Note: the PDK is modified. The flow below ran on IHP SG13G2 with a modified .lib file, in which the cells' delays, pin capacitances and power were randomly rescaled. The results are therefore not those of the original IHP SG13G2. The other PDK files (.lef, .gds, wire RC) are unchanged.

==> src/rtl/writeback_unit_pkg.sv <==
// Shared widths and the write-buffer entry layout for the writeback unit.
package writeback_unit_pkg;

   localparam int WORD_W     = 16;
   localparam int REG_ADDR_W = 5;
   localparam int BANK_SEL_W = 6;

   typedef struct packed {
      logic [BANK_SEL_W-1:0] bank;
      logic [REG_ADDR_W-1:0] addr;
      logic [WORD_W-1:0]     data;
   } wb_entry_t;

endpackage

==> src/rtl/writeback_unit_fifo.sv <==
// In-order write buffer; exposes every slot plus the read pointer so the
// top level can forward the youngest pending value for a register.
module wb_fifo
   import writeback_unit_pkg::*;
#(
   parameter int DEPTH = 4,
   localparam int PW = $clog2(DEPTH),
   localparam int CW = PW + 1
) (
   input  logic                  clk,
   input  logic                  rst_n,
   input  logic                  push,
   input  logic                  pop,
   input  wb_entry_t             push_entry,
   output wb_entry_t             head,
   output logic                  full,
   output logic                  empty,
   output logic [CW-1:0]         count,
   output logic [PW-1:0]         rd_ptr,
   output wb_entry_t [DEPTH-1:0] entries
);

   wb_entry_t [DEPTH-1:0] mem_r;
   logic [PW-1:0]         wr_ptr_r;
   logic [PW-1:0]         rd_ptr_r;
   logic [CW-1:0]         count_r;

   // Storage, pointers and occupancy; caller guarantees push/pop legality.
   always_ff @(posedge clk or negedge rst_n) begin
      if (!rst_n) begin
         mem_r    <= '0;
         wr_ptr_r <= '0;
         rd_ptr_r <= '0;
         count_r  <= '0;
      end else begin
         if (push) begin
            mem_r[wr_ptr_r] <= push_entry;
            wr_ptr_r        <= wr_ptr_r + PW'(1'b1);
         end
         if (pop) begin
            rd_ptr_r <= rd_ptr_r + PW'(1'b1);
         end
         case ({push, pop})
            2'b10:   count_r <= count_r + CW'(1'b1);
            2'b01:   count_r <= count_r - CW'(1'b1);
            default: count_r <= count_r;
         endcase
      end
   end

   assign head    = mem_r[rd_ptr_r];
   assign full    = (count_r == CW'(DEPTH));
   assign empty   = (count_r == CW'(1'b0));
   assign count   = count_r;
   assign rd_ptr  = rd_ptr_r;
   assign entries = mem_r;

endmodule

==> src/rtl/writeback_unit.sv <==
// Banked register file fed by an execute-stage write buffer and a load-return
// port that owns the single write port; reads forward from pending writes.
module writeback_unit
   import writeback_unit_pkg::*;
#(
   parameter int NUM_BANKS = 4,
   parameter int BUF_DEPTH = 4
) (
   input  logic                        clock_i,
   input  logic                        reset_i,
   input  logic                        wbEnable_i,
   input  logic [REG_ADDR_W-1:0]       wbAddress_i,
   input  logic [WORD_W-1:0]           wbData_i,
   input  logic [BANK_SEL_W-1:0]       regBankSelect_i,
   input  logic                        ldWe_i,
   input  logic [BANK_SEL_W-1:0]       ldBank_i,
   input  logic [REG_ADDR_W-1:0]       ldAddr_i,
   input  logic [WORD_W-1:0]           ldData_i,
   input  logic [BANK_SEL_W-1:0]       rdBank_i,
   input  logic [REG_ADDR_W-1:0]       rdAddrA_i,
   input  logic [REG_ADDR_W-1:0]       rdAddrB_i,
   output logic [WORD_W-1:0]           rdDataA_o,
   output logic [WORD_W-1:0]           rdDataB_o,
   output logic                        stall_o,
   output logic [$clog2(BUF_DEPTH):0]  count_o,
   output logic                        overflow_o
);

   localparam int BW      = (NUM_BANKS > 1) ? $clog2(NUM_BANKS) : 1;
   localparam int IDX_W   = BW + REG_ADDR_W;
   localparam int RF_SIZE = 1 << IDX_W;
   localparam int PW      = $clog2(BUF_DEPTH);
   localparam int CW      = PW + 1;
   localparam logic [BANK_SEL_W-1:0] BANK_MASK = BANK_SEL_W'(NUM_BANKS - 1);

   // Flat regfile index; only the low bank bits select a physical bank.
   function automatic logic [IDX_W-1:0] rf_index(input logic [BANK_SEL_W-1:0] bank,
                                                 input logic [REG_ADDR_W-1:0] addr);
      return {bank[BW-1:0], addr};
   endfunction

   logic [WORD_W-1:0]         rf_r [RF_SIZE];
   wb_entry_t                 push_entry_s;
   wb_entry_t                 head_s;
   wb_entry_t [BUF_DEPTH-1:0] entries_s;
   logic [CW-1:0]             count_s;
   logic [PW-1:0]             rd_ptr_s;
   logic                      full_s, empty_s, pop_s, push_ok_s, drop_s;
   logic                      we_s;
   logic [IDX_W-1:0]          widx_s, idx_a_s, idx_b_s, push_idx_s, ld_idx_s;
   logic [WORD_W-1:0]         wdata_s, fwd_a_s, fwd_b_s, buf_data_a_s, buf_data_b_s;
   logic                      buf_hit_a_s, buf_hit_b_s;
   logic                      overflow_r;
   logic [WORD_W-1:0]         rd_a_r, rd_b_r;

   assign push_entry_s = '{bank: regBankSelect_i & BANK_MASK, addr: wbAddress_i, data: wbData_i};
   assign pop_s        = !ldWe_i && !empty_s;
   assign push_ok_s    = wbEnable_i && (!full_s || pop_s);
   assign drop_s       = wbEnable_i && full_s && !pop_s;
   assign idx_a_s      = rf_index(rdBank_i, rdAddrA_i);
   assign idx_b_s      = rf_index(rdBank_i, rdAddrB_i);
   assign push_idx_s   = rf_index(regBankSelect_i, wbAddress_i);
   assign ld_idx_s     = rf_index(ldBank_i, ldAddr_i);

   wb_fifo #(.DEPTH(BUF_DEPTH)) u_fifo (
      .clk        (clock_i),
      .rst_n      (reset_i),
      .push       (push_ok_s),
      .pop        (pop_s),
      .push_entry (push_entry_s),
      .head       (head_s),
      .full       (full_s),
      .empty      (empty_s),
      .count      (count_s),
      .rd_ptr     (rd_ptr_s),
      .entries    (entries_s)
   );

   // Write-port arbitration: a load always wins and holds the buffer back.
   always_comb begin
      if (ldWe_i) begin
         we_s    = 1'b1;
         widx_s  = ld_idx_s;
         wdata_s = ldData_i;
      end else if (pop_s) begin
         we_s    = 1'b1;
         widx_s  = rf_index(head_s.bank, head_s.addr);
         wdata_s = head_s.data;
      end else begin
         we_s    = 1'b0;
         widx_s  = '0;
         wdata_s = '0;
      end
   end

   // Operand forwarding: scan oldest to youngest so the last hit is the youngest.
   always_comb begin : fwd
      logic [PW-1:0]    slot;
      logic [IDX_W-1:0] ent_idx;
      logic             live;
      buf_hit_a_s  = 1'b0;
      buf_hit_b_s  = 1'b0;
      buf_data_a_s = '0;
      buf_data_b_s = '0;
      slot         = rd_ptr_s;
      ent_idx      = '0;
      live         = 1'b0;
      for (int k = 0; k < BUF_DEPTH; k++) begin
         slot         = rd_ptr_s + PW'(k);
         ent_idx      = rf_index(entries_s[slot].bank, entries_s[slot].addr);
         live         = (CW'(k) < count_s);
         buf_data_a_s = (live && ent_idx == idx_a_s) ? entries_s[slot].data : buf_data_a_s;
         buf_data_b_s = (live && ent_idx == idx_b_s) ? entries_s[slot].data : buf_data_b_s;
         buf_hit_a_s  = buf_hit_a_s | (live && ent_idx == idx_a_s);
         buf_hit_b_s  = buf_hit_b_s | (live && ent_idx == idx_b_s);
      end
      if (push_ok_s && push_idx_s == idx_a_s) fwd_a_s = wbData_i;
      else if (buf_hit_a_s)                   fwd_a_s = buf_data_a_s;
      else if (ldWe_i && ld_idx_s == idx_a_s) fwd_a_s = ldData_i;
      else                                    fwd_a_s = rf_r[idx_a_s];
      if (push_ok_s && push_idx_s == idx_b_s) fwd_b_s = wbData_i;
      else if (buf_hit_b_s)                   fwd_b_s = buf_data_b_s;
      else if (ldWe_i && ld_idx_s == idx_b_s) fwd_b_s = ldData_i;
      else                                    fwd_b_s = rf_r[idx_b_s];
   end

   // Register file storage.
   always_ff @(posedge clock_i or negedge reset_i) begin
      if (!reset_i) begin
         for (int i = 0; i < RF_SIZE; i++) rf_r[i] <= '0;
      end else if (we_s) begin
         rf_r[widx_s] <= wdata_s;
      end
   end

   // Registered operands and the sticky drop flag.
   always_ff @(posedge clock_i or negedge reset_i) begin
      if (!reset_i) begin
         rd_a_r     <= '0;
         rd_b_r     <= '0;
         overflow_r <= 1'b0;
      end else begin
         rd_a_r     <= fwd_a_s;
         rd_b_r     <= fwd_b_s;
         overflow_r <= overflow_r | drop_s;
      end
   end

   assign rdDataA_o  = rd_a_r;
   assign rdDataB_o  = rd_b_r;
   assign overflow_o = overflow_r;
   assign count_o    = count_s;
   assign stall_o    = full_s;

endmodule

==> config.mk <==
export PLATFORM = ihp-sg13g2
export DESIGN_NAME = writeback_unit
export DESIGN_NICKNAME = d
export VERILOG_FILES = /design/src/rtl/writeback_unit_pkg.sv /design/src/rtl/writeback_unit_fifo.sv /design/src/rtl/writeback_unit.sv
export SDC_FILE = /design/constraint.sdc
export NUM_CORES = 2
export LEC_CHECK = 0
export BUFFER_PORTS_ARGS = -buffer_cell sg13g2_buf_2
export CORE_ASPECT_RATIO = 1.2
export CORE_MARGIN = 20
export CORE_UTILIZATION = 45
export DETAILED_ROUTE_END_ITERATION = 8
export LIB_FILES = /design/modified/sg13g2_stdcell_typ_1p20V_25C.lib
export PLACE_DENSITY = 0.71
export SYNTH_ARGS = -nofsm -noshare
export SYNTH_HDL_FRONTEND = slang
export SYNTH_HIERARCHICAL = 1
export SYNTH_SLANG_ARGS = --single-unit
==> constraint.sdc <==
create_clock -name clock_i -period 2.3 [get_ports clock_i]
set_input_delay 0.46 -clock clock_i [delete_from_list [all_inputs] [get_ports clock_i]]
set_output_delay 0.46 -clock clock_i [all_outputs]
set_load 0.01 [all_outputs]
==> ihp-sg13g2_excerpts/config.mk <==
# Some lines of ihp-sg13g2/config.mk
# A value set with ?= is a default, which the design's own settings replace.
export DONT_USE_CELLS += \
sg13g2_lgcp_1 \
sg13g2_sighold \
sg13g2_slgcp_1 \
sg13g2_dfrbp_2
export MIN_ROUTING_LAYER    ?= Metal2
export MAX_ROUTING_LAYER    ?= Metal5
==> ihp-sg13g2_excerpts/tech.lef <==
# Some lines of ihp-sg13g2/lef/sg13g2_tech.lef
LAYER Metal2
  TYPE ROUTING ;
  DIRECTION VERTICAL ;
  PITCH 0.48 ;
  WIDTH 0.20 ;
END Metal2
LAYER Metal3
  TYPE ROUTING ;
  DIRECTION HORIZONTAL ;
  PITCH 0.42 ;
  WIDTH 0.20 ;
END Metal3
LAYER Metal4
  TYPE ROUTING ;
  DIRECTION VERTICAL ;
  PITCH 0.48 ;
  WIDTH 0.20 ;
END Metal4
LAYER Metal5
  TYPE ROUTING ;
  DIRECTION HORIZONTAL ;
  PITCH 0.42 ;
  WIDTH 0.20 ;
END Metal5
# Some lines of ihp-sg13g2/lef/sg13g2_stdcell.lef
SITE CoreSite
  CLASS CORE ;
  SIZE 0.48 BY 3.78 ;
END CoreSite
==> ihp-sg13g2_excerpts/setRC.tcl <==
# Some lines of ihp-sg13g2/setRC.tcl
# Resistance in kohm and capacitance in pF, per um of wire. Final timing uses extracted values instead.
set_layer_rc -layer Metal2 -resistance 2.53519E-03 -capacitance 1.69121E-04
set_layer_rc -layer Metal3 -resistance 1.54329E-03 -capacitance 1.82832E-04
set_layer_rc -layer Metal4 -resistance 6.31424E-04 -capacitance 1.66454E-04
set_layer_rc -layer Metal5 -resistance 6.84051E-04 -capacitance 8.57431E-05
set_wire_rc -signal -resistance 2.07259E-03 -capacitance 1.73072E-04
set_wire_rc -clock -resistance 2.48603E-03 -capacitance 1.44812E-04
==> ihp-sg13g2_excerpts/modified/cells.lib <==
/* modified .lib: these are not the original PDK's values */
/* An excerpt, not the whole library; the values are the modified ones that the flow read. Cells:
   for some kinds of gate, the type with the most instances after synthesis. Some cells of the worst
   setup path after layout are included. Delay tables are given for some arcs of that path, cut to
   the rows and columns near its slews and loads. Of an arc's conditions, only those that set its
   delay on the path are kept. The other tables are samples, cut to their first index points. Other
   cells, attributes and tables are omitted. */
/* /design/modified/sg13g2_stdcell_typ_1p20V_25C.lib (modified) */
library (sg13g2_stdcell_typ_1p20V_25C) {
  delay_model : table_lookup;
  capacitive_load_unit (1,pf);
  leakage_power_unit : "1pW";
  time_unit : "1ns";
  voltage_unit : "1V";
  nom_voltage : 1.2;
  power_lut_template (POWER_7x7ds1) {
    variable_1 : input_transition_time;
    variable_2 : total_output_net_capacitance;
  }
  lu_table_template (TIMING_DELAY_7x7ds1) {
    variable_1 : input_net_transition;
    variable_2 : total_output_net_capacitance;
  }
  power_lut_template (passive_POWER_7x1ds1) {
    variable_1 : input_transition_time;
  }
  cell (sg13g2_a21oi_1) {
    area : 9.072;
    cell_leakage_power : 84.713;
    pin (Y) {
      direction : "output";
      function : "!((A1*A2)+B1)";
    }
    pin (A1) {
      direction : "input";
      capacitance : 0.00310434;
    }
    pin (A2) {
      direction : "input";
      capacitance : 0.00314097;
    }
    pin (B1) {
      direction : "input";
      capacitance : 0.00296464;
    }
  }
  cell (sg13g2_a22oi_1) {
    area : 10.8486;
    pin (Y) {
      direction : "output";
      function : "!((A1*A2)+(B1*B2))";
      timing () {
        related_pin : "B1";
        timing_sense : negative_unate;
        timing_type : combinational;
        when : "(A1 * !A2)";
        cell_rise (TIMING_DELAY_7x7ds1) {
          index_1 ("0.0186, 0.0966");
          index_2 ("0.001, 0.0234");
          values ( \
            "0.0564421, 0.187392", \
            "0.0867177, 0.222975" \
          );
        }
      }
    }
    pin (A1) {
      direction : "input";
      capacitance : 0.00319672;
    }
    pin (A2) {
      direction : "input";
      capacitance : 0.00318856;
    }
    pin (B1) {
      direction : "input";
      capacitance : 0.00312901;
    }
    pin (B2) {
      direction : "input";
      capacitance : 0.00310585;
    }
  }
  cell (sg13g2_and2_1) {
    area : 9.072;
    cell_leakage_power : 92.1987;
    pin (X) {
      direction : "output";
      function : "(A*B)";
      timing () {
        related_pin : "A";
        timing_sense : positive_unate;
        timing_type : combinational;
        cell_rise (TIMING_DELAY_7x7ds1) {
          index_1 ("0.0186, 0.0966");
          index_2 ("0.001, 0.0234");
          values ( \
            "0.0404415, 0.0824", \
            "0.0600772, 0.102629" \
          );
        }
      }
    }
    pin (A) {
      direction : "input";
      capacitance : 0.00361044;
    }
    pin (B) {
      direction : "input";
      capacitance : 0.00360129;
    }
  }
  cell (sg13g2_buf_16) {
    area : 45.36;
    pin (X) {
      direction : "output";
      function : "A";
      timing () {
        related_pin : "A";
        timing_sense : positive_unate;
        timing_type : combinational;
        cell_rise (TIMING_DELAY_7x7ds1) {
          index_1 ("0.0966, 0.174");
          index_2 ("0.001, 0.3744");
          values ( \
            "0.0992266, 0.178903", \
            "0.125108, 0.20692" \
          );
        }
      }
    }
    pin (A) {
      direction : "input";
      capacitance : 0.0208009;
    }
  }
  cell (sg13g2_buf_4) {
    area : 14.5152;
    cell_leakage_power : 209.159;
    pin (X) {
      direction : "output";
      function : "A";
    }
    pin (A) {
      direction : "input";
      capacitance : 0.00451662;
    }
  }
  cell (sg13g2_dfrbpq_1) {
    area : 48.9888;
    cell_leakage_power : 490.095;
    pin (Q) {
      direction : "output";
      function : "IQ";
      timing () {
        related_pin : "CLK";
        timing_sense : non_unate;
        timing_type : rising_edge;
        cell_rise (TIMING_DELAY_7x7ds1) {
          index_1 ("0.0186, 0.0966, 0.174");
          index_2 ("0.001, 0.0234, 0.039");
          values ( \
            "0.0937872, 0.132934, 0.158923", \
            "0.11633, 0.155821, 0.18188", \
            "0.131731, 0.17115, 0.197203" \
          );
        }
      }
    }
    pin (CLK) {
      direction : "input";
      capacitance : 0.00379446;
      internal_power () {
        rise_power (passive_POWER_7x1ds1) {
          index_1 ("0.0186, 0.0966, 0.174");
          values ( \
            "0.0132562, 0.0127926, 0.0128243" \
          );
        }
      }
    }
    pin (D) {
      direction : "input";
      capacitance : 0.00194488;
    }
    pin (RESET_B) {
      direction : "input";
      capacitance : 0.00696872;
    }
    ff (IQ,IQN) {
      clear : "RESET_B'";
      clocked_on : "CLK";
      next_state : "D";
    }
  }
  cell (sg13g2_inv_1) {
    area : 5.4432;
    cell_leakage_power : 56.0728;
    pin (Y) {
      direction : "output";
      function : "!(A)";
      timing () {
        related_pin : "A";
        timing_sense : negative_unate;
        timing_type : combinational;
        cell_rise (TIMING_DELAY_7x7ds1) {
          index_1 ("0.0186, 0.0966");
          index_2 ("0.001, 0.0234, 0.039");
          values ( \
            "0.0125445, 0.0517871, 0.0781636", \
            "0.0242984, 0.0777012, 0.105129" \
          );
        }
      }
    }
    pin (A) {
      direction : "input";
      capacitance : 0.0026954;
    }
  }
  cell (sg13g2_mux4_1) {
    area : 38.1024;
    cell_leakage_power : 311.533;
    pin (X) {
      direction : "output";
      function : "(A0*(!S0*!S1))+(A1*(S0*!S1))+(A2*(!S0*S1))+(A3*(S0*S1))";
      timing () {
        related_pin : "S1";
        timing_sense : negative_unate;
        timing_type : combinational;
        when : "(A0 * !A2 * !S0)";
        cell_fall (TIMING_DELAY_7x7ds1) {
          index_1 ("0.0966, 0.174, 0.3294");
          index_2 ("0.001, 0.0234");
          values ( \
            "0.129002, 0.200799", \
            "0.148761, 0.220134", \
            "0.176079, 0.247269" \
          );
        }
      }
      internal_power () {
        related_pin : "S1";
        rise_power (POWER_7x7ds1) {
          index_1 ("0.0186, 0.0966, 0.174");
          index_2 ("0.001, 0.0234, 0.039");
          values ( \
            "0.00602354, 0.00626589, 0.00630291", \
            "0.00626119, 0.00655474, 0.00657402", \
            "0.00648147, 0.0067035, 0.00676182" \
          );
        }
      }
    }
    pin (A0) {
      direction : "input";
      capacitance : 0.00308846;
    }
    pin (A1) {
      direction : "input";
      capacitance : 0.00306331;
    }
    pin (A2) {
      direction : "input";
      capacitance : 0.00308697;
    }
    pin (A3) {
      direction : "input";
      capacitance : 0.00315552;
    }
    pin (S0) {
      direction : "input";
      capacitance : 0.00915615;
    }
    pin (S1) {
      direction : "input";
      capacitance : 0.00557004;
    }
  }
  cell (sg13g2_nand2_1) {
    area : 7.2576;
    cell_leakage_power : 63.3716;
    pin (Y) {
      direction : "output";
      function : "!(A*B)";
    }
    pin (A) {
      direction : "input";
      capacitance : 0.00395372;
    }
    pin (B) {
      direction : "input";
      capacitance : 0.00408002;
    }
  }
  cell (sg13g2_nand3_1) {
    area : 9.072;
    pin (Y) {
      direction : "output";
      function : "!(A*B*C)";
      timing () {
        related_pin : "A";
        timing_sense : negative_unate;
        timing_type : combinational;
        cell_fall (TIMING_DELAY_7x7ds1) {
          index_1 ("0.0966, 0.174, 0.3294");
          index_2 ("0.0234, 0.039");
          values ( \
            "0.243131, 0.347955", \
            "0.282608, 0.389507", \
            "0.348552, 0.466059" \
          );
        }
      }
    }
    pin (A) {
      direction : "input";
      capacitance : 0.00394528;
    }
    pin (B) {
      direction : "input";
      capacitance : 0.004123;
    }
    pin (C) {
      direction : "input";
      capacitance : 0.00408146;
    }
  }
  cell (sg13g2_nor2_1) {
    area : 7.2576;
    cell_leakage_power : 43.9495;
    pin (Y) {
      direction : "output";
      function : "!(A+B)";
      timing () {
        related_pin : "A";
        timing_sense : negative_unate;
        timing_type : combinational;
        cell_rise (TIMING_DELAY_7x7ds1) {
          index_1 ("0.0186, 0.0966");
          index_2 ("0.001, 0.0234");
          values ( \
            "0.0276856, 0.114125", \
            "0.043303, 0.134666" \
          );
        }
      }
    }
    pin (A) {
      direction : "input";
      capacitance : 0.0044698;
    }
    pin (B) {
      direction : "input";
      capacitance : 0.00429102;
    }
  }
  cell (sg13g2_o21ai_1) {
    area : 9.072;
    cell_leakage_power : 65.8528;
    pin (Y) {
      direction : "output";
      function : "!((A1+A2)*B1)";
      timing () {
        related_pin : "B1";
        timing_sense : negative_unate;
        timing_type : combinational;
        when : "(!A1 * A2)";
        cell_fall (TIMING_DELAY_7x7ds1) {
          index_1 ("0.0186, 0.0966");
          index_2 ("0.001, 0.0234");
          values ( \
            "0.0317538, 0.130438", \
            "0.0533714, 0.171501" \
          );
        }
      }
      internal_power () {
        related_pin : "B1";
        rise_power (POWER_7x7ds1) {
          index_1 ("0.0186, 0.0966, 0.174");
          index_2 ("0.001, 0.0234");
          values ( \
            "0.00224398, 0.00292447", \
            "0.00204077, 0.00261173", \
            "0.00223724, 0.00242005" \
          );
        }
      }
    }
    pin (A1) {
      direction : "input";
      capacitance : 0.00445045;
    }
    pin (A2) {
      direction : "input";
      capacitance : 0.00440959;
    }
    pin (B1) {
      direction : "input";
      capacitance : 0.00423671;
    }
  }
  cell (sg13g2_or2_1) {
    area : 9.072;
    cell_leakage_power : 76.9797;
    pin (X) {
      direction : "output";
      function : "(A+B)";
    }
    pin (A) {
      direction : "input";
      capacitance : 0.003555;
    }
    pin (B) {
      direction : "input";
      capacitance : 0.00330785;
    }
  }
  cell (sg13g2_or3_1) {
    area : 12.7008;
    pin (X) {
      direction : "output";
      function : "(A+B+C)";
      timing () {
        related_pin : "C";
        timing_sense : positive_unate;
        timing_type : combinational;
        cell_rise (TIMING_DELAY_7x7ds1) {
          index_1 ("0.174, 0.3294, 0.6408");
          index_2 ("0.001, 0.0234");
          values ( \
            "0.10157, 0.16159", \
            "0.129783, 0.192886", \
            "0.168839, 0.239065" \
          );
        }
      }
    }
    pin (A) {
      direction : "input";
      capacitance : 0.00373569;
    }
    pin (B) {
      direction : "input";
      capacitance : 0.00363979;
    }
    pin (C) {
      direction : "input";
      capacitance : 0.00346044;
    }
  }
  cell (sg13g2_tielo) {
    area : 7.2576;
    cell_leakage_power : 53.7986;
    pin (L_LO) {
      direction : "output";
      function : "0";
    }
  }
  cell (sg13g2_xnor2_1) {
    area : 14.5152;
    cell_leakage_power : 116.86;
    pin (Y) {
      direction : "output";
      function : "!(A^B)";
      timing () {
        related_pin : "A";
        timing_sense : non_unate;
        timing_type : combinational;
        cell_rise (TIMING_DELAY_7x7ds1) {
          index_1 ("0.0186, 0.0966, 0.174");
          index_2 ("0.001, 0.0234, 0.039");
          values ( \
            "0.0429729, 0.147268, 0.218314", \
            "0.0647309, 0.172681, 0.244014", \
            "0.0782473, 0.19463, 0.26658" \
          );
        }
      }
    }
    pin (A) {
      direction : "input";
      capacitance : 0.00798294;
    }
    pin (B) {
      direction : "input";
      capacitance : 0.0072254;
    }
  }
}
The following results are with the modified .lib, not the original.
After elaboration in Yosys (flattened, before gate mapping)
Index checks and enable logic that the tools add are counted.
{ "classes": {"bitwise": 10, "n_eq_ne": 15, "n_lt_le_gt_ge": 14, "muxes": 41, "add_sub_neg": 6, "reduce_logical": 25} }
{ "op_table": {"columns": ["op", "count"], "rows": [
  ["bitwise mux 2048 bit", 1],
  ["two-way mux 16 bit", 21],
  ["binary-select mux 16 bit (select 7 bit)", 2],
  ["binary-select mux 27 bit (select 2 bit)", 4],
  ["demux 16 bit (select 7 bit)", 1],
  ["bitwise mux 108 bit", 1],
  ["two-way mux 23 bit", 4],
  ["== test 7 bit", 12],
  ["demux 27 bit (select 2 bit)", 1],
  ["two-way mux 27 bit", 1],
  [">= comparator 8 bit (second input constant)", 3],
  ["NOT 7 -> 8 bit", 3],
  ["logical AND 1 bit", 18],
  ["< comparator 2 x 3 -> 1 bit (second input constant)", 5],
  ["two-way mux 7 bit", 2],
  ["< comparator 8 x 1 -> 1 bit (second input constant)", 1],
  ["OR 1 bit", 7],
  ["< comparator 1 x 3 -> 1 bit (first input constant)", 2],
  ["< comparator 2 x 3 -> 1 bit (first input constant)", 2],
  ["one-hot mux 3 bit (2 select lines)", 1],
  ["adder 2 x 1 -> 2 bit (second input constant)", 2],
  ["adder 2 bit (second input constant)", 2],
  ["logical NOT 1 bit", 4],
  ["adder 3 x 1 -> 3 bit (second input constant)", 1],
  ["9 further kinds", 10]
]} }
{ "totals": {"ff_bits": 2196, "inputBits": 74, "output_inout_bits": 37, "elab_cells": 257} }

Longest topological paths before layout
{ "depth": {"ltp_word": 11, "ltp_mapped": 14, "mapped_depth_nobuf": 10} }

Hierarchy
Netlist, hierarchy kept.
{ "by_module_without_submodules": {"columns": ["module", "cells_per_inst", "seq_area_each_um2", "n_inst", "area_each_um2"], "rows": [
  ["writeback_unit", 10719, 101945.7, 1, 214526.8],
  ["wb_fifo", 293, 5633.7, 1, 9347.8]
]} }

Worst setup path before layout
OpenSTA, ideal clock, no wires.
{ "synth_timing": {"path_kind": "input-to-reg", "start": "in rdAddrA_i[2]", "end": "reg rd_a_r[9], in the netlist rdDataA_o[9]", "arrival_ps": 1845, "setup_slack_ps": 380, "setup_ps": 75, "stages": 10, "required_ps": 2225, "path_cell_list": "buf_8 -> buf_8 -> buf_8 -> buf_2 -> mux4_1 -> mux4_1 -> a22oi_1 -> nand4_1 -> a221oi_1 -> o21ai_1"} }
{ "synth_between": {"elab_chain_cells": 8, "elab_cells_between_ends": 26} }
{ "synth_rtl": {"columns": ["element", "line_no", "source"], "rows": [
  ["start: declaration", "writeback_unit.sv:20", "input logic [REG_ADDR_W-1:0] rdAddrA_i,"],
  ["parallel branches: the longest is 7 deep, another holds binary-select mux 16 bit (select 7 bit)", null, null],
  ["two-way mux 16 bit (*)", "writeback_unit.sv:117", "if (push_ok_s && push_idx_s == idx_a_s) fwd_a_s = wbData_i;"],
  ["via fwd_a_s[9]", "writeback_unit.sv:51", "logic [WORD_W-1:0] wdata_s, fwd_a_s, fwd_b_s, buf_data_a_s, buf_data_b_s;"],
  ["end signal: assignment", "writeback_unit.sv:143", "rd_a_r <= fwd_a_s;"],
  ["end: declaration", "writeback_unit.sv:54", "logic [WORD_W-1:0] rd_a_r, rd_b_r;"]
]} }
Mark *: on every way through the listed nets, which the timed path passes. The select of a mux whose other input is x is not followed.
A chain may end at the register's enable or synchronous reset.

Final worst setup path
{ "layout_timing": {"start": "in rdAddrB_i[1]", "end": "reg rd_b_r[3], in the netlist rdDataB_o[3]"} }
{ "layout_between": {"elab_chain_cells": 8, "elab_cells_between_ends": 26} }
{ "layout_rtl": {"columns": ["element", "line_no", "source"], "rows": [
  ["start: declaration", "writeback_unit.sv:21", "input logic [REG_ADDR_W-1:0] rdAddrB_i,"],
  ["parallel branches: the longest is 7 deep, another holds binary-select mux 16 bit (select 7 bit)", null, null],
  ["two-way mux 16 bit (*)", "writeback_unit.sv:121", "if (push_ok_s && push_idx_s == idx_b_s) fwd_b_s = wbData_i;"],
  ["via fwd_b_s[3]", "writeback_unit.sv:51", null],
  ["end signal: assignment", "writeback_unit.sv:144", "rd_b_r <= fwd_b_s;"],
  ["end: declaration", "writeback_unit.sv:54", null]
]} }
Marks and branches as above.

The excerpt's cells in the synthesized netlist
{ "synth_cells_by_type": {"columns": ["cell_type", "count", "total_area_um2"], "rows": [
  ["dfrbpq_1", 2196, 107579.4],
  ["nand2_1", 1791, 12998.4],
  ["o21ai_1", 1695, 15377.0],
  ["mux4_1", 1079, 41112.5],
  ["nor2_1", 703, 5102.1],
  ["a21oi_1", 665, 6032.9],
  ["buf_4", 553, 8026.9],
  ["a22oi_1", 306, 3319.7],
  ["nand3_1", 108, 979.8],
  ["and2_1", 83, 753.0],
  ["xnor2_1", 50, 725.8],
  ["inv_1", 42, 228.6],
  ["or2_1", 35, 317.5],
  ["buf_16", 13, 589.7],
  ["or3_1", 10, 127.0],
  ["tielo", 1, 7.3],
  ["types not in the excerpt (23)", 1682, 20597.1],
  ["total", 11012, 223874.5]
]} }

Worst setup path after layout, arc by arc
With extracted wires. A load is pins plus wire; the timer also models wire resistance, so a delay can differ from the table's value at that load.
{ "layout_path_start": {"path_kind": "input-to-reg", "port_arrival_ns": 0.4600} }
{ "layout_path_arcs": {"columns": ["cell_type", "arc", "edge_in_out", "wire_delay_in_ns", "in_slew_ns", "fanout", "load_cap_pF", "cell_delay_ns"], "rows": [
  ["buf_2", "A to X", "rise to rise", 0.0001, 0.0002, 3, 0.0625, 0.1451],
  ["buf_16", "A to X", "rise to rise", 0.0044, 0.1420, 8, 0.0980, 0.1336],
  ["buf_4", "A to X", "rise to rise", 0.0027, 0.0442, 6, 0.1036, 0.1761],
  ["buf_8", "A to X", "rise to rise", 0.0015, 0.1211, 2, 0.0473, 0.1265],
  ["buf_2", "A to X", "rise to rise", 0.0007, 0.0419, 8, 0.1058, 0.2286],
  ["buf_2", "A to X", "rise to rise", 0.0092, 0.2346, 3, 0.0623, 0.2403],
  ["mux4_1", "S1 to X", "rise to fall", 0.0014, 0.1426, 1, 0.0171, 0.1920],
  ["buf_8", "A to X", "fall to fall", 0.0003, 0.0757, 1, 0.0340, 0.1078],
  ["a22oi_1", "B1 to Y", "fall to rise", 0.0016, 0.0310, 1, 0.0141, 0.1380],
  ["nand3_1", "A to Y", "rise to fall", 0.0003, 0.1494, 1, 0.0272, 0.2956],
  ["o21ai_1", "A2 to Y", "fall to rise", 0.0010, 0.2769, 1, 0.0271, 0.3700],
  ["or3_1", "C to X", "rise to rise", 0.0010, 0.3264, 1, 0.0158, 0.1707],
  ["o21ai_1", "B1 to Y", "rise to fall", 0.0004, 0.0686, 1, 0.0041, 0.0608]
]} }
{ "layout_path_end": {"arrival_ns": 2.8697, "required_ns": 2.7381, "setup_slack_ns": -0.1316} }

The following results are with the modified .lib, not the original.
==> metrics.yaml <==
root_buffer: "buf_16"
die_y_um: 811
nWellTaps: 0
first_iter_violations: 11700
layout_min_cycle_time_ns: 2.43
grt_util_all_layers: 0.152
outcome: "complete, but fails checks"
period_share: 1.06
gp_congestion: 0.640
clk-insertion-delay-late_ns: 0.52
setup_viol_count_final: 9
cts_tree: "done"
worst_setup_path_end_kind: "flop"
power.switching_uw: 49400
slowest_delay_ns: 0.37
design.final.nets: 13300
drive_above_1_share: 0.181
slowest_stage: "o21ai_1"
grt_pass1_vias: 102000
clock_path_buffers: 4
path_cells: "buf_2 -> buf_16 -> buf_4 -> buf_8 -> buf_2 -> buf_2 -> mux4_1 -> buf_8 -> a22oi_1 -> nand3_1 -> o21ai_1 -> or3_1 -> o21ai_1"
rows: 203
power_uw: 188000
portBuffers: 98
final_cell_mix: "2180 x dfrbpq_1, 1780 x nand2_1, 1695 x o21ai_1"
routed_wirelength_um: 685000
p_clk_frac: 0.245
tightest_slew_ns: 0.639
die_w_um: 682
fin_skew_ns: 0.0212
syn_area_mm2: 0.223
cpMostUsedCell: "buf_2"
crit_required_ns: 2.74
dpl_worst_slack_ns: -1.04
grt_max_degree: 9
antenna_found_initial: 2
wire_per_inst_um: 51.5
violations: "negative setup slack"
cts_num_sinks: 2180
layout_commonest_cell: "dfrbpq_1"
dp_hpwl_um: 541000
drv_fanout: 0
drc: 0
syn_area_per_cell_um2: 20.3
worstPathMaxFanout: 8
ys_warn_count: 4
metal4_length_um: 106000
hold_violations: 0
placed_area_mm2: 0.247
fin_area_mm2: 0.266
via_count: 110000
dr_wl_metal3_um: 270000
swShare: 0.262
grt_pass1_wl_um: 943000
synth_cells: 11000
clk_pin_slew_ns: 0.03
slew_headroom: 0.745
die_area_mm2: 0.553
rsz0062_at_grt: "true"
max_freq_mhz: 411
coreArea_mm2: 0.492
timing.final.max_slew_violations: 0
dr.pass1.iters: 6
critPathArrivalTime_ns: 2.87
io_pins: 111
start_util: 0.452
numCtsBuffers: 346
fin_ws_ns: -0.132
drv_cap: 0
area_growth_pct: 19.4
cp-start-kind: "primary input"
grt-ovfl-total: 0
via_per_inst: 8.31
p_comb_frac: 0.240
p_seq_frac: 0.515
antenna_left: 0
critical_path_class: "primary input to flop"
p_int_uw: 139000
syn_nets: 11000
min_path_type: "flop to flop"
p_leak_uw: 14.6
power_density_mw_per_mm2: 708
metal2_length_um: 300000
ir_drop_mv: 24.5
h-tree-depth: 6
setup_tns_ns: -0.597
-- metrics by stage --
stage	utilization	hold slack [ns]	cells
3_5_place_dp	0.503	0.184	12900
3_3_place_gp	0.502	0.181	12900
4_1_cts	0.539	0.00356	13300
2_1_floorplan	-	0.184	11000
6_report	0.540	0.191	13300
5_1_grt	0.540	0.0128	13300
-- area by class of cell --
class | instances | area, um^2
fillers | 24400 | 227000
flip-flops and latches | 2180 | 107000
multi-input cells | 7417 | 99300
repair buffers | 3257 | 41700
clock buffers | 394 | 17900
inverters | 44 | 243
diodes | 1 | 5.44
-- power groups by stage --
stage	clock network [uW]	logic [uW]	registers, uW
floorplan	0	27500	93700
global placement	0	42300	95800
detailed placement	0	43700	96900
CTS	45600	44200	96400
global route	47000	47500	97800
finish	46100	45300	96900
-- metal layers --
layer,up-vias,part of all wire,track usage
Metal1,47300,-,-
Metal2,53900,0.44,0.354
Metal3,8701,0.40,0.216
Metal4,477,0.15,0.0494
Metal5,-,0.013,0.00482
-- critical path, delay by kind of cell --
kind            cells  cell delay (ns)
buf+inv             7             1.17
compound gates      3             0.57
simple gates        2             0.47
mux                 1             0.19
-- registers in the layout, indices dropped and copies added (netlist names) --
| register | count |
|---|---|
| u_fifo/entries | 92 |
| overflow_o | 1 |
| u_fifo/rd_ptr | 2 |
| u_fifo/wr_ptr_r | 2 |
| rdDataB_o | 16 |
| rdDataA_o | 16 |
| u_fifo/count | 3 |
| rf_r | 2048 |
-- path summary, 6_finish.rpt --
path                       slack [ns]  cells past startpoint                endpoint                         start
max reg2reg                      0.05                     11  rf_r[1850]$_DFFE_PN0P_  u_fifo/rd_ptr[0]$_DFFE_PN0P_
min reg2reg                      0.19                      2    overflow_o$_DFF_PN0_          overflow_o$_DFF_PN0_
max                             -0.13                     13  rdDataB_o[3]$_DFF_PN0_                  rdAddrB_i[1]
min                              0.19                      2    overflow_o$_DFF_PN0_          overflow_o$_DFF_PN0_
max in group asynchronous        0.87                      6  rf_r[1296]$_DFFE_PN0P_                       reset_i
min in group asynchronous        0.49                      2   rf_r[561]$_DFFE_PN0P_                       reset_i
-- what timing repair did --
action,in CTS,in global routing
hold buffers,10,7
endpoints found under the hold margin,20,31
endpoints found under the setup margin,28,113
pin swaps,7,5
resized for setup,15,22
setup buffers,3,4
Note: power is estimated with default switching activity, not from simulation.
